[src/rtl/rtc_bus_driver.sv]
// rtc_bus_driver: APB-style single-outstanding bus master for the RTC slave.
// Accepts one command on a valid/ready port, runs SETUP then ACCESS on the
// bus, waits for slave ready with a bounded cycle count, and returns one
// response strobe per command. A forced idle gap follows every response.
module rtc_bus_driver #(
  parameter int ADDR_W         = 8,
  parameter int DATA_W         = 32,
  parameter int TIMEOUT_CYCLES = 16,
  parameter int IDLE_GAP       = 1
) (
  input  logic              clk,
  input  logic              reset,
  input  logic              cmd_valid,
  output logic              cmd_ready,
  input  logic              cmd_write,
  input  logic [ADDR_W-1:0] cmd_addr,
  input  logic [DATA_W-1:0] cmd_wdata,
  output logic              rsp_valid,
  output logic [DATA_W-1:0] rsp_rdata,
  output logic              rsp_timeout,
  output logic              rsp_err,
  output logic              sel,
  output logic              enable,
  output logic              write,
  output logic [ADDR_W-1:0] addr,
  output logic [DATA_W-1:0] wdata,
  input  logic [DATA_W-1:0] rdata,
  input  logic              ready
);

  typedef enum logic [1:0] {
    ST_IDLE   = 2'd0,
    ST_SETUP  = 2'd1,
    ST_ACCESS = 2'd2,
    ST_GAP    = 2'd3
  } state_t;

  // The response cycle is already the first gap cycle, so with no gap the
  // driver returns to IDLE in the same cycle it presents the response.
  localparam state_t     POST_RSP    = (IDLE_GAP == 0) ? ST_IDLE : ST_GAP;
  localparam logic [7:0] TIMEOUT_LIM = 8'(TIMEOUT_CYCLES);
  localparam logic [3:0] GAP_LIM     = 4'(IDLE_GAP);

  state_t              state_q, state_d;
  logic [7:0]          cnt_q, cnt_d;
  logic [3:0]          gap_q, gap_d;
  logic                sel_q, sel_d;
  logic                enable_q, enable_d;
  logic                write_q, write_d;
  logic [ADDR_W-1:0]   addr_q, addr_d;
  logic [DATA_W-1:0]   wdata_q, wdata_d;
  logic                rsp_valid_q, rsp_valid_d;
  logic [DATA_W-1:0]   rsp_rdata_q, rsp_rdata_d;
  logic                rsp_timeout_q, rsp_timeout_d;
  logic                rsp_err_q, rsp_err_d;

  // Next-state and next-output computation; the bus registers double as the
  // command latch, so nothing else needs to hold the accepted fields.
  always_comb begin
    state_d       = state_q;
    cnt_d         = cnt_q;
    gap_d         = gap_q;
    sel_d         = sel_q;
    enable_d      = enable_q;
    write_d       = write_q;
    addr_d        = addr_q;
    wdata_d       = wdata_q;
    rsp_valid_d   = 1'b0;
    rsp_rdata_d   = '0;
    rsp_timeout_d = 1'b0;
    rsp_err_d     = 1'b0;
    case (state_q)
      ST_IDLE: begin
        if (cmd_valid && cmd_ready) begin
          if (cmd_addr[1:0] == 2'b00) begin
            state_d  = ST_SETUP;
            sel_d    = 1'b1;
            enable_d = 1'b0;
            write_d  = cmd_write;
            addr_d   = cmd_addr;
            wdata_d  = cmd_wdata;
          end else begin
            // Misaligned: reject without touching the bus.
            rsp_valid_d = 1'b1;
            rsp_err_d   = 1'b1;
            state_d     = POST_RSP;
            gap_d       = 4'd1;
          end
        end
      end
      ST_SETUP: begin
        enable_d = 1'b1;
        cnt_d    = 8'd1;
        state_d  = ST_ACCESS;
      end
      ST_ACCESS: begin
        if (ready || (cnt_q == TIMEOUT_LIM)) begin
          rsp_valid_d   = 1'b1;
          rsp_timeout_d = !ready;
          rsp_rdata_d   = (ready && !write_q) ? rdata : '0;
          sel_d         = 1'b0;
          enable_d      = 1'b0;
          write_d       = 1'b0;
          addr_d        = '0;
          wdata_d       = '0;
          state_d       = POST_RSP;
          gap_d         = 4'd1;
        end else begin
          cnt_d = cnt_q + 8'd1;
        end
      end
      ST_GAP: begin
        if (gap_q >= GAP_LIM) begin
          state_d = ST_IDLE;
        end else begin
          gap_d = gap_q + 4'd1;
        end
      end
      default: state_d = ST_IDLE;
    endcase
  end

  // State and registered outputs; reset abandons any in-flight command.
  always_ff @(posedge clk or negedge reset) begin
    if (!reset) begin
      state_q       <= ST_IDLE;
      cnt_q         <= '0;
      gap_q         <= '0;
      sel_q         <= 1'b0;
      enable_q      <= 1'b0;
      write_q       <= 1'b0;
      addr_q        <= '0;
      wdata_q       <= '0;
      rsp_valid_q   <= 1'b0;
      rsp_rdata_q   <= '0;
      rsp_timeout_q <= 1'b0;
      rsp_err_q     <= 1'b0;
    end else begin
      state_q       <= state_d;
      cnt_q         <= cnt_d;
      gap_q         <= gap_d;
      sel_q         <= sel_d;
      enable_q      <= enable_d;
      write_q       <= write_d;
      addr_q        <= addr_d;
      wdata_q       <= wdata_d;
      rsp_valid_q   <= rsp_valid_d;
      rsp_rdata_q   <= rsp_rdata_d;
      rsp_timeout_q <= rsp_timeout_d;
      rsp_err_q     <= rsp_err_d;
    end
  end

  assign cmd_ready   = (state_q == ST_IDLE) && reset;
  assign sel         = sel_q;
  assign enable      = enable_q;
  assign write       = write_q;
  assign addr        = addr_q;
  assign wdata       = wdata_q;
  assign rsp_valid   = rsp_valid_q;
  assign rsp_rdata   = rsp_rdata_q;
  assign rsp_timeout = rsp_timeout_q;
  assign rsp_err     = rsp_err_q;

endmodule
[config.mk]
export PLATFORM = asap7
export DESIGN_NAME = rtc_bus_driver
export DESIGN_NICKNAME = d
export VERILOG_FILES = /design/src/rtl/rtc_bus_driver.sv
export SDC_FILE = /design/constraint.sdc
export NUM_CORES = 1
export LEC_CHECK = 0
export BUFFER_PORTS_ARGS = -buffer_cell BUFx4_ASAP7_75t_R
export CORE_MARGIN = 3
export CORE_UTILIZATION = 40
export CORNER = BC
export DETAILED_ROUTE_END_ITERATION = 10
export GPL_TIMING_DRIVEN = 0
export HOLD_SLACK_MARGIN = 10.0
export PLACE_DENSITY = 0.68
export SLEW_MARGIN = 20
export SYNTH_ARGS = -nofsm -noshare
export SYNTH_HDL_FRONTEND = slang
export SYNTH_SLANG_ARGS = --single-unit
[constraint.sdc]
# times in ps, capacitances in fF
create_clock -name clk -period 475 [get_ports clk]
set_input_delay 71.25 -clock clk [delete_from_list [all_inputs] [get_ports clk]]
set_output_delay 71.25 -clock clk [all_outputs]
set_load 2 [all_outputs]
==> run_results.csv <==
group,metric,value,unit
synthesis,yosys_register_bits,92,
floorplanning,dieWidth,17.7,um
floorplanning,rows,42,
sta,rsz0062_at_grt,"false",
power,p_int,532,uW
sta,final.setup.tns,0,ps
clock_tree,post-cts-setup-buffers,0,
sta,hold_slack,30.0,ps
worst_hold_path,hp-class,"in2async",
clock_tree,cts_tree,"done",
synthesis,synth_area_per_cell,0.162,sq um
global_route,grt_max_degree,97,
power,power_frac_clock,0.238,
global_route,grt.total_usage,0.0584,
sta,maxSlewHeadroom,0.202,
place,dp_hpwl,1240,um
global_route,grt_remaining_overflow,0,
clock_tree,h-tree-depth,3,
power,p_per_area,10400,nW/um^2
critical_path,critPathLaunchType,"input port",
critical_path,critical_path.max_fanout,96,
sta,max_freq,3.65,GHz
critical_path,timing.rr.end,"wdata[16]",
synthesis,synth_cell_type_count,29,
drt,wl_per_cell,2.22,um
cells_and_area,layout-area-overhead-vs-synth,44.5,%
sta,period_minus_slack,274,ps
clock_tree,cts_hold_buf,0,
floorplanning,core,132,sq um
synthesis,synth_flop_cell,"DFFASRHQNx1",
power,combPwrFrac,0.422,
drt,routed_wl,1510,um
global_route,grt_pass1_wl,2190,um
place,gp_congestion,0.565,
synthesis,yosysWarnings,1,
critical_path,crit_top_cell,"BUFx4",
global_route,grt_pass1_vias,3788,
clock_tree,clockBufferDepth,2,
synthesis,yosys-top-cells-count,"92 x DFFASRHQNx1, 87 x INVx1, 39 x AO32x1, 36 x AND2x2, 13 x BUFx2",
critical_path,rr_worst_depth,7,
critical_path,endpoint_kind,"output pin",
critical_path,rrSetupSlack,258,ps
power,switching_share,0.348,
critical_path,r2r-start,"cnt_q[1]",
synthesis,netlist_instances,336,
drt,drcViolationCount,0,
sta,skew,3.12,ps
sta,setup_viol,0,
synthesis,yosysMostFrequentCell,"DFFASRHQNx1",
cells_and_area,drive_gt1_frac,0.408,
clock_tree,cts_root_buf,"BUFx4",
floorplanning,start_util,0.413,
drt,vias_per_cell,5.97,
floorplanning,num_io_pins,156,
power,ir_worst_vdd,2.93,mV
clock_tree,cts_buffers,9,
clock_tree,cts_num_sinks,92,
synthesis,yosysSeqAreaShare,0.641,
sta,finalHoldViolations,0,
synthesis,synth.area.top_cells,"DFFASRHQNx1 64%, AO32x1 8.4%, INVx1 7.0%, AND2x2 5.8%, AND3x1 1.8%",
critical_path,crit_chain,"BUFx4, AND3x1, BUFx4",
drt,wl_m4,178,um
cells_and_area,diodes,0,
cells_and_area,fillers,697,
critical_path,arrival,203,ps
clock_tree,ctsResizeCount,0,
drt,m2Wirelength,474,um
drt,ant_nets,0,
synthesis,synth_top_area_frac,0.641,
cells_and_area,nets,670,
synthesis,synthArstFlopShare,1.00,
critical_path,cpPeakStageDelay,41,ps
drt,drtIter0Drc,98,
drt,route.m3.wl,663,um
power,leakage,38.3,nW
synthesis,syn_area,54.4,sq um
flow_run,cap_violations,0,
critical_path,worstPathRequired,404,ps
status,status,"finished clean",
drt,first_pass_iters,4,
drt,dr_total_vias,4071,
critical_path,critPathSlowestCell,"BUFx4",
sta,maxSlewViolCount,0,
power,netSwitchingPower,284,uW
floorplanning,die_area,312,sq um
synthesis,synth_top_area_cell,"DFFASRHQNx1",
sta,post-route-period-util,0.577,
critical_path,crit_type,"in2out",
place,place.port_buffers,155,
clock_tree,path_clk_slew,20,ps
floorplanning,chipHeight,17.7,um
clock_tree,clock_latency,48,ps
sta,tightest_slew,255,ps
power,p_seq_frac,0.340,
==> power by group through the flow <==
stage | registers [mW] | logic [mW] | clock network (mW)
2_1_floorplan | 0.282 | 0.223 | 0
3_3_place_gp | 0.284 | 0.345 | 0
3_5_place_dp | 0.285 | 0.348 | 0
4_1_cts | 0.278 | 0.348 | 0.197
5_1_grt | 0.280 | 0.362 | 0.206
6_report | 0.278 | 0.344 | 0.194
==> cells in the final DEF (no fill, tap or decap), types with 10 or more instances in the layout <==
cell type    netlist  final
AO32x1            39     39
BUFx4              0    164
INVx1             87     87
DFFASRHQNx1       92     92
AND2x2            36     36
TIEHIx1            1     92
BUFx2             13     14
AND3x1            11     11
AO21x1            10     10
==> worst max-delay path, delay by kind of cell <==
kind | cells | cell delay (ps)
buf+inv | 2 | 61
simple gates | 1 | 33
==> metal layers <==
layer | track usage | vias to the layer above | share of wire
M3 | 0.109 | 265 | 0.44
M6 | 0 | 0 | 0
M5 | 0.0462 | 0 | 0.13
M4 | 0.0287 | 126 | 0.12
M2 | 0.106 | 2181 | 0.31
M1 | - | 1499 | -
M7 | 0 | - | 0
==> worst max path at each step <==
stage                     start        end  slack (ps)  depth (start not counted)
after floorplan           ready    addr[3]         275                          6
after global placement    reset  wdata[17]         183                          6
after detailed placement  reset  wdata[16]         187                          6
after CTS                 reset  cmd_ready         204                          3
after global routing      reset  cmd_ready         200                          3
final                     reset  cmd_ready         201                          3
==> flip-flops by register name, summed over array words and instances, names as in the netlist <==
signal and flops:
enable 1, state_q 2, rsp_valid 1, addr 8, cnt_q 8, rsp_err 1
write 1, gap_q 4, sel 1, wdata 32, rsp_timeout 1, rsp_rdata 32
==> metrics by stage <==
stage | util | instance area [sq um] | power, mW | setup slack (ps) | instances
after floorplan | - | 58.4 | 0.505 | 275 | 427
after global placement | 0.582 | 76.6 | 0.629 | 183 | 666
after detailed placement | 0.582 | 76.6 | 0.632 | 187 | 666
after CTS | 0.597 | 78.6 | 0.823 | 204 | 682
after global routing | 0.597 | 78.6 | 0.848 | 200 | 682
final | 0.597 | 78.6 | 0.816 | 201 | 682
==> area by class of cell <==
type,instances,area [sq um],share of cell area
Sequential cell,92,34.9,0.444
Timing Repair Buffer,155,15.8,0.201
Multi-Input combinational cell,136,13.9,0.176
Tie cell,92,4.02,0.0512
Inverter,88,3.86,0.0491
Tap cell,84,2.45,0.0312
Clock buffer,14,1.81,0.0230
Buffer,19,1.76,0.0224
Clock inverter,2,0.160,0.00204
==> cell families after synthesis <==
logic type,count (synthesis),share of synthesized area
other,1,0.000804
buffers and inverters,107,0.103
XOR/XNOR,1,0.00295
AND/OR/NAND/NOR,73,0.124
flip-flops,92,0.641
AO/OA/AOI/OAI,62,0.127
Power figures use the tool's default switching activity.
